$ cat config.mk
export PLATFORM = ihp-sg13g2
export DESIGN_NAME = button_reader
export DESIGN_NICKNAME = d
export VERILOG_FILES = /design/src/rtl/button_reader.sv
export SDC_FILE = /design/constraint.sdc
export NUM_CORES = 1
export LEC_CHECK = 0
export BUFFER_PORTS_ARGS = -buffer_cell sg13g2_buf_2
export CAP_MARGIN = 40
export CORE_UTILIZATION = 54
export DETAILED_ROUTE_END_ITERATION = 10
export PLACE_DENSITY = 0.85
export SYNTH_ARGS = -nofsm -noshare
export SYNTH_HDL_FRONTEND = slang
export SYNTH_SLANG_ARGS = --single-unit
export TNS_END_PERCENT = 10
$ cat constraint.sdc
create_clock -name clk24 -period 1.4 [get_ports clk24]
set_input_delay 0.21 -clock clk24 [delete_from_list [all_inputs] [get_ports clk24]]
set_output_delay 0.21 -clock clk24 [all_outputs]
set_load 0.01 [all_outputs]
$ cat src/rtl/button_reader.sv
// Push-button front end: synchronises and debounces one raw pin on clk24, then
// classifies it into a clean level, press/release/long-press pulses and a press count.
module button_reader #(
  parameter int DEBOUNCE_CYCLES = 240000,
  parameter int LONG_CYCLES     = 24000000,
  parameter bit ACTIVE_LOW      = 1'b1,
  parameter int CNT_W           = 8
) (
  input  logic             clk24,
  input  logic             rst,
  input  logic             btn_in,
  output logic             btn_level,
  output logic             press_p,
  output logic             release_p,
  output logic             long_p,
  output logic [CNT_W-1:0] press_cnt
);

  localparam int DW = (DEBOUNCE_CYCLES > 1) ? $clog2(DEBOUNCE_CYCLES) : 1;
  localparam int HW = (LONG_CYCLES > 1) ? $clog2(LONG_CYCLES) : 1;
  localparam logic [DW-1:0] D_LAST = DW'(DEBOUNCE_CYCLES - 1);
  localparam logic [HW-1:0] H_LAST = HW'(LONG_CYCLES - 1);

  typedef enum logic [2:0] {
    ST_IDLE       = 3'd0,
    ST_PRESS_WAIT = 3'd1,
    ST_HELD       = 3'd2,
    ST_LONG_HELD  = 3'd3,
    ST_REL_WAIT   = 3'd4
  } state_t;

  state_t        state_r;
  logic          sync1_r;
  logic          sync2_r;
  logic [DW-1:0] dcnt_r;
  logic [HW-1:0] hcnt_r;
  logic          long_flag_r;
  logic          pressed_s;

  // Normalise polarity so pressed_s = 1 always means the button is down.
  assign pressed_s = sync2_r ^ ACTIVE_LOW;

  // Two-flop synchroniser; resets to the idle pin level so reset never looks like a press.
  always_ff @(posedge clk24 or posedge rst) begin
    if (rst) begin
      sync1_r <= ACTIVE_LOW;
      sync2_r <= ACTIVE_LOW;
    end else begin
      sync1_r <= btn_in;
      sync2_r <= sync1_r;
    end
  end

  // Debounce/classification FSM with registered level, pulses and press count.
  always_ff @(posedge clk24 or posedge rst) begin
    if (rst) begin
      state_r     <= ST_IDLE;
      dcnt_r      <= '0;
      hcnt_r      <= '0;
      long_flag_r <= 1'b0;
      btn_level   <= 1'b0;
      press_p     <= 1'b0;
      release_p   <= 1'b0;
      long_p      <= 1'b0;
      press_cnt   <= '0;
    end else begin
      press_p   <= 1'b0;
      release_p <= 1'b0;
      long_p    <= 1'b0;
      case (state_r)
        ST_IDLE: begin
          if (pressed_s) begin
            state_r <= ST_PRESS_WAIT;
            dcnt_r  <= '0;
          end
        end
        ST_PRESS_WAIT: begin
          if (!pressed_s) begin
            state_r <= ST_IDLE;
          end else if (dcnt_r == D_LAST) begin
            state_r   <= ST_HELD;
            press_p   <= 1'b1;
            btn_level <= 1'b1;
            hcnt_r    <= '0;
            press_cnt <= press_cnt + CNT_W'(1);
          end else begin
            dcnt_r <= dcnt_r + DW'(1);
          end
        end
        // A release in the same cycle the hold expires takes priority over long_p.
        ST_HELD: begin
          if (!pressed_s) begin
            state_r <= ST_REL_WAIT;
            dcnt_r  <= '0;
          end else if (hcnt_r == H_LAST) begin
            state_r     <= ST_LONG_HELD;
            long_p      <= 1'b1;
            long_flag_r <= 1'b1;
          end else begin
            hcnt_r <= hcnt_r + HW'(1);
          end
        end
        ST_LONG_HELD: begin
          if (!pressed_s) begin
            state_r <= ST_REL_WAIT;
            dcnt_r  <= '0;
          end
        end
        // A bounce back to pressed resumes the hold without a new press or count.
        ST_REL_WAIT: begin
          if (pressed_s) begin
            state_r <= long_flag_r ? ST_LONG_HELD : ST_HELD;
          end else if (dcnt_r == D_LAST) begin
            state_r     <= ST_IDLE;
            release_p   <= 1'b1;
            btn_level   <= 1'b0;
            long_flag_r <= 1'b0;
          end else begin
            dcnt_r <= dcnt_r + DW'(1);
          end
        end
        default: begin
          state_r     <= ST_IDLE;
          btn_level   <= 1'b0;
          long_flag_r <= 1'b0;
        end
      endcase
    end
  end

endmodule

==> summary.md, run 1 <==
| Metric | Value |
|---|---|
| Peak supply drop | `between 5 and 6 mV` |
| Pre-Repair DR Iteration Count | `4` |
| Post-Layout Cell Count | `387` |
| Total gr overflow | `0` |
| Clk Tree Root Cell | `buf_4` |
| Boundary pin count | `15` |
| Setup CP Type | `flip-flop to flip-flop` |
| Layout Utilization | `0.648` |
| Clock Skews | `slightly below 0.006 ns` |
| Die footprint | `18700 um^2` |
| Reg clk slew, reported paths | `approximately 0.030 ns` |
| DRT iter0 DRCs | `~160` |
| Distinct cells, synth | `28` |
| Fin area | `~6400 um^2` |
| Cells after synthesis | `roughly 320` |
| Worst hold path class | `input pin to asynchronous set/reset pin` |
| Row count | `26` |
| Period minus WS final | `between 1 and 1.5 ns` |
| LEAKAGE | `around 0.26 uW` |
| Most used DFF post-synth | `dfrbpq_1` |
| Number of global-route vias before repair | `roughly 2400` |
| Final period util | `0.979` |
| DRT antenna net count | `0` |
| Placed Area | `5920 um^2` |
| RSZ-0062 raised after global routing | `yes` |
| Post-DR vias/cell | `~6.3` |
| Port Buf Inserts | `14` |
| Failing checks | `fanout limit` |
| Crit-path max FO | `7` |
| Total CTS buffers | `17` |
| Die Span X | `137 um` |
| Post-synth top area share | `0.534` |
| Die height | `~140 um` |
| Max-slew violations | `0` |
| DRC errors left | `0` |
| Post-DP HPWL | `roughly 6700 um` |
| Status | `finished, violations left` |
| Area grow syn2layout | `15.3%` |
| Top cells by instance count after synthesis | `dfrbpq_1 (61), nor2_1 (43), xor2_1 (33)` |
| Seq/Total Area, Yosys | `0.534` |
| Clock tree buffer depth | `2` |
| Most frequent cell after synthesis | `dfrbpq_1` |
| Global-route wire length before repair | `approximately 15000 um` |
| Critical path required time | `approximately 1.6 ns` |
| Mapped Avg Cell Area | `approximately 18 um^2` |
| TritonCTS clock tree | `built` |
| Total core area | `around 10000 um^2` |
| Total track usage | `0.0705` |
| Largest cells by area after synthesis | `dfrbpq_1 (53%), xor2_1 (8.6%), nor2_1 (5.6%)` |
| Worst Setup End Kind | `flip-flop` |
| Leading area contributor after synthesis | `dfrbpq_1` |
| Peak Freq | `between 0.7 and 0.8 GHz` |
| Share of layout cells above drive strength 1 | `0.150` |
| Syn nets | `320` |
| Largest net degree at the start of global routing | `17` |
| GP Congestion | `roughly 0.45` |
| Initial antenna violation count | `0` |
| Final WL | `8850 um` |
| Via count | `around 2400` |
| Initial Util | `0.562` |
| Fin. Hold Viols | `0` |
| DR WL/cell | `22.9 um` |
| Max-cap violations | `0` |
| Tightest Pin Transition | `roughly 0.31 ns` |
| Htree depth | `4` |
| Startpoint types | `flip-flop` |
| YS warnings | `1` |
| Final Setup Violations | `0` |
| Clk sinks | `61` |
| # Taps | `0` |
| Rel. slew slack | `0.877` |
| Number of antenna diodes | `0` |
| Latest clock arrival within the worst-skew pair | `between 0.3 and 0.4 ns` |
| Post-Place Cells | `~360` |
| Filler cell count in the final layout | `approximately 460` |
| Post-synth design cell area | `around 5600 um^2` |
| Pwr/cell area | `593 nW/um^2` |
| Max-fanout violation count | `1` |
| CP arrival | `1.57 ns` |
| Synth Register Bits | `61` |
| Layout Nets | `between 300 and 400` |
==> state kept, by name (all words and copies together), names as in the netlist <==
| signal | flops |
|---|---|
| btn_level | 1 |
| press_cnt | 8 |
| release_p | 1 |
| sync1_r | 1 |
| hcnt_r | 25 |
| state_r | 3 |
| long_p | 1 |
| press_p | 1 |
| long_flag_r | 1 |
| sync2_r | 1 |
| dcnt_r | 18 |
==> power breakdown <==
group	internal, uW	switching (uW)	total (uW)
clock network	865	476	1340
logic	30.1	57.2	87.3
registers	2380	11.5	2390
total	3280	544	3820
==> critical path: stages (launching register included) <==
cell	delay (ns)
dfrbpq_2	0.23
xor2_1	0.15
nand2_1	0.11
a221oi_1	0.22
buf_2	0.14
buf_2	0.09
nand3_1	0.10
xnor2_1	0.10
nor2b_1	0.11
==> routing by layer <==
metal	global-route usage	vias to the layer above	wire length (um)
Metal2	0.191	1077	5100
Metal5	0	-	0
Metal3	0.100	66	3440
Metal4	0.00253	0	309
Metal1	-	1276	-
==> through the flow <==
step           hold WS [ns]  power [uW]  TNS, ns  worst slack, ns
2_1_floorplan         0.184        2460        0           0.0426
3_3_place_gp          0.199        2490        0           0.0744
3_5_place_dp          0.195        2500  -0.0545          -0.0298
4_1_cts              0.0844        3840        0           0.0208
5_1_grt              0.0729        3930   -0.227          -0.0619
6_report             0.0958        3820        0           0.0292
==> final timing paths <==
kind | from | endpoint | slack [ns] | cells after the start
setup / recovery | state_r[1] | dcnt_r[8] | 0.03 | 8
hold / removal | rst | hcnt_r[11] | 0.1 | 2
setup reg to reg | state_r[1] | dcnt_r[8] | 0.03 | 8
hold reg to reg | sync1_r | sync2_r | 0.20 | 0
max in group asynchronous | rst | btn_level | 0.85 | 4
min in group clk24 | sync1_r | sync2_r | 0.20 | 0
==> layout make-up <==
class                           count  area [um^2]  share of cell area
Clock inverter                      3         16.3             0.00253
Clock buffer                       17          392              0.0608
Inverter                            9         50.8             0.00788
Timing Repair Buffer               64          535              0.0830
Sequential cell                    61         3000               0.465
Multi-Input combinational cell    233         2460               0.381
==> cell usage in the layout (no fill, tap or decap) <==
master	count
dfrbpq_1	57
nor2_1	42
buf_1	35
xor2_1	33
nand3_1	26
buf_2	26
nand4_1	20
nand2_1	18
buf_8	16
xnor2_1	15
inv_1	11
o21ai_1	10
and2_1	10
nor2b_1	9
nand2b_1	8
and4_1	8
a21oi_1	8
and3_1	4
nor3_1	4
dfrbpq_2	4
nor4_2	3
a221oi_1	3
buf_4	3
or4_1	2
or3_1	2
a22oi_1	2
nor3_2	1
and3_2	1
nor2b_2	1
nor4_1	1
nor2_2	1
nand2_2	1
inv_2	1
dlygate4sd3_1	1
==> cell families (layout without fill, tap and decap cells) <==
logic type,Yosys count,in the layout,share of synthesized area
xor+xnor,48,48,0.125
buf+inv,23,93,0.0328
compound gates,23,23,0.0409
simple gates,162,162,0.267
flops,61,61,0.534
==> what timing repair did <==
| action | CTS | global route |
|---|---|---|
| setup endpoints to repair | 6 | 34 |
| resized for setup | 6 | 11 |
| setup buffers | 0 | 5 |
| hold buffers | 1 | 0 |
| pin swaps | 1 | 10 |
| endpoints found under the hold margin | 1 | 0 |
No activity file was read; power rests on OpenSTA's default activity.
==> inputs of run 2 (changes only) <==
--- a/config.mk
+++ b/config.mk
@@ -7,6 +7,7 @@
 export LEC_CHECK = 0
 export BUFFER_PORTS_ARGS = -buffer_cell sg13g2_buf_2
 export CAP_MARGIN = 40
+export CORE_MARGIN = 18
 export CORE_UTILIZATION = 54
 export DETAILED_ROUTE_END_ITERATION = 10
 export PLACE_DENSITY = 0.85
==> summary.md, run 2 (synthesis gave the netlist of run 1 again) <==
| Metric | Value |
|---|---|
| Status | `finished, violations left` |
| Failing checks | `fanout limit` |
| Clk Tree Root Cell | `buf_4` |
| DRC errors left | `0 (unchanged)` |
| Row count | `26 (unchanged)` |
| Boundary pin count | `15 (unchanged)` |
| Top Registers | `hcnt_r x25, dcnt_r x18, press_cnt x8` |
| Via count | `2419 (unchanged)` |
| Post-DR vias/cell | `6.30 (+0.78%)` |
| Most flops, register | `hcnt_r` |
| Latest clock arrival within the worst-skew pair | `0.34 ns (about the same)` |
| Setup CP Type | `flip-flop to flip-flop` |
| Share of layout cells above drive strength 1 | `0.159 (+0.00898)` |
| Area grow syn2layout | `15.5%` |
| Largest net degree at the start of global routing | `17 (unchanged)` |
| Peak Freq | `0.745 GHz (+2.1%)` |
| Startpoint types | `flip-flop` |
| Port Buf Inserts | `14 (unchanged)` |
| Placed Area | `5940 um^2 (+0.34%)` |
| Die footprint | `19000 um^2 (+1.5%)` |
| Final period util | `0.959 (-0.0205)` |
| Critical path required time | `1.61 ns (about the same)` |
| Layout Nets | `386 (-0.77%)` |
| Period minus WS final | `1.34 ns (-0.0287 ns)` |
| Fin. Hold Viols | `0 (unchanged)` |
| Die height | `138 um (+0.73%)` |
| Crit-path max FO | `4 (-3)` |
| Metal3 wire len | `3450 um (+0.12%)` |
| Rel. slew slack | `0.891 (+0.0141)` |
| Most frequent cells in the layout | `dfrbpq_1 (54), nor2_1 (42), xor2_1 (33), buf_1 (33), nand3_1 (26)` |
| Global-route wire length before repair | `14500 um (-0.10%)` |
| Worst hold path class | `input pin to asynchronous set/reset pin` |
| DRT iter0 DRCs | `245 (+57%)` |
| DRT antenna net count | `0 (unchanged)` |
| CP arrival | `1.56 ns (about the same)` |
| Max-cap violations | `0 (unchanged)` |
| Tightest Pin Transition | `0.274 ns (-0.0353 ns)` |
| Peak supply drop | `9.93 mV (+87%)` |
| Total gr overflow | `0 (unchanged)` |
| Die Span X | `138 um (+0.73%)` |
| Total core area | `9950 um^2 (unchanged)` |
| Post-DP HPWL | `6450 um (-3.3%)` |
| Pwr/cell area | `591 nW/um^2 (-0.25%)` |
| LEAKAGE | `0.257 uW (-1.3%)` |
| Total CTS buffers | `17 (unchanged)` |
| GP Congestion | `0.473 (+6.1%)` |
| Final WL | `8690 um (-1.8%)` |
| Routed wl Metal4 | `338 um (+9.4%)` |
| Clock Skews | `0.00858 ns (+0.00267 ns)` |
| Max-fanout violation count | `1 (unchanged)` |
| Fin area | `6460 um^2 (+0.17%)` |
| Number of antenna diodes | `0 (unchanged)` |
| Initial Util | `0.562 (unchanged)` |
| Htree depth | `4 (unchanged)` |
| Filler cell count in the final layout | `476 (+3.0%)` |
| Post-Layout Cell Count | `384 (-0.78%)` |
| RSZ-0062 raised after global routing | `yes` |
| DR WL/cell | `22.6 um (-1.1%)` |
| Clk sinks | `61 (unchanged)` |
| Max-slew violations | `0 (unchanged)` |
| Post-Place Cells | `361 (unchanged)` |
| Metal2 wire length | `4910 um (-3.8%)` |
| Total track usage | `0.0668 (-0.00370)` |
| Reg clk slew, reported paths | `0.03 ns (about the same)` |
| Worst Setup End Kind | `flip-flop` |
| Final Setup Violations | `0 (unchanged)` |
| Power consumption | `3820 uW (about the same)` |
| # Taps | `0 (unchanged)` |
| Max reg flops | `25 (unchanged)` |
| R2R depth | `6 (-2)` |
| Initial antenna violation count | `0 (unchanged)` |
| Most common library cell in the layout ignoring fill and taps | `dfrbpq_1` |
| Pre-Repair DR Iteration Count | `4 (unchanged)` |
| TritonCTS clock tree | `built` |
| Clock tree buffer depth | `2 (unchanged)` |
| Number of global-route vias before repair | `2414 (+0.84%)` |
-- run 2: final cells by class --
type                    count  area (um^2)  share of cell area
clock buffers              17          392              0.0607
repair buffers             61          548              0.0849
flip-flops and latches     61         3000               0.465
inverters                   9         50.8             0.00787
clock inverters             3         16.3             0.00253
multi-input cells         233         2450               0.379
-- run 2: repair_timing --
action                                  in CTS  in global routing
endpoints found under the setup margin       0                 41
hold buffers                                 1                  0
resized for setup                            0                 22
setup buffers                                0                  2
endpoints found under the hold margin        1                  0
-- run 2: worst paths after layout --
check,start,endpoint,slack [ns]
setup / recovery,dcnt_r[6],press_cnt[7],0.06
hold / removal,rst,dcnt_r[12],0.15
setup reg to reg,dcnt_r[6],press_cnt[7],0.06
hold reg to reg,sync1_r,sync2_r,0.20
max in group asynchronous,rst,press_cnt[0],0.86
min in group clk24,sync1_r,sync2_r,0.20
-- run 2: layer usage --
layer / vias up / global-route usage / share of wire
Metal5: - / 0 / 0
Metal4: 0 / 0.000978 / 0.039
Metal3: 58 / 0.0921 / 0.40
Metal2: 1095 / 0.187 / 0.56
Metal1: 1266 / - / -
-- run 2: stage by stage --
| step | utilization | setup TNS, ns | setup slack, ns | hold slack, ns |
|---|---|---|---|---|
| 2_1_floorplan | - | 0 | 0.0426 | 0.184 |
| 3_3_place_gp | 0.597 | 0 | 0.0744 | 0.186 |
| 3_5_place_dp | 0.597 | 0 | 0.0228 | 0.185 |
| 4_1_cts | 0.639 | 0 | 0.00580 | 0.136 |
| 5_1_grt | 0.649 | -0.0501 | -0.0126 | 0.124 |
| 6_report | 0.649 | 0 | 0.0578 | 0.153 |
-- run 2: critical path, cell delays in order (launching register included) --
cell	delay, ns
dfrbpq_1	0.19
and4_1	0.21
and4_1	0.19
and4_1	0.18
and4_2	0.20
nand4_1	0.14
xnor2_1	0.11
-- run 2: where the power goes --
group / internal (uW) / switching (uW)
Combinational: 28.9 / 52.6
Sequential: 2380 / 12.4
Clock: 866 / 476
Total: 3280 / 541
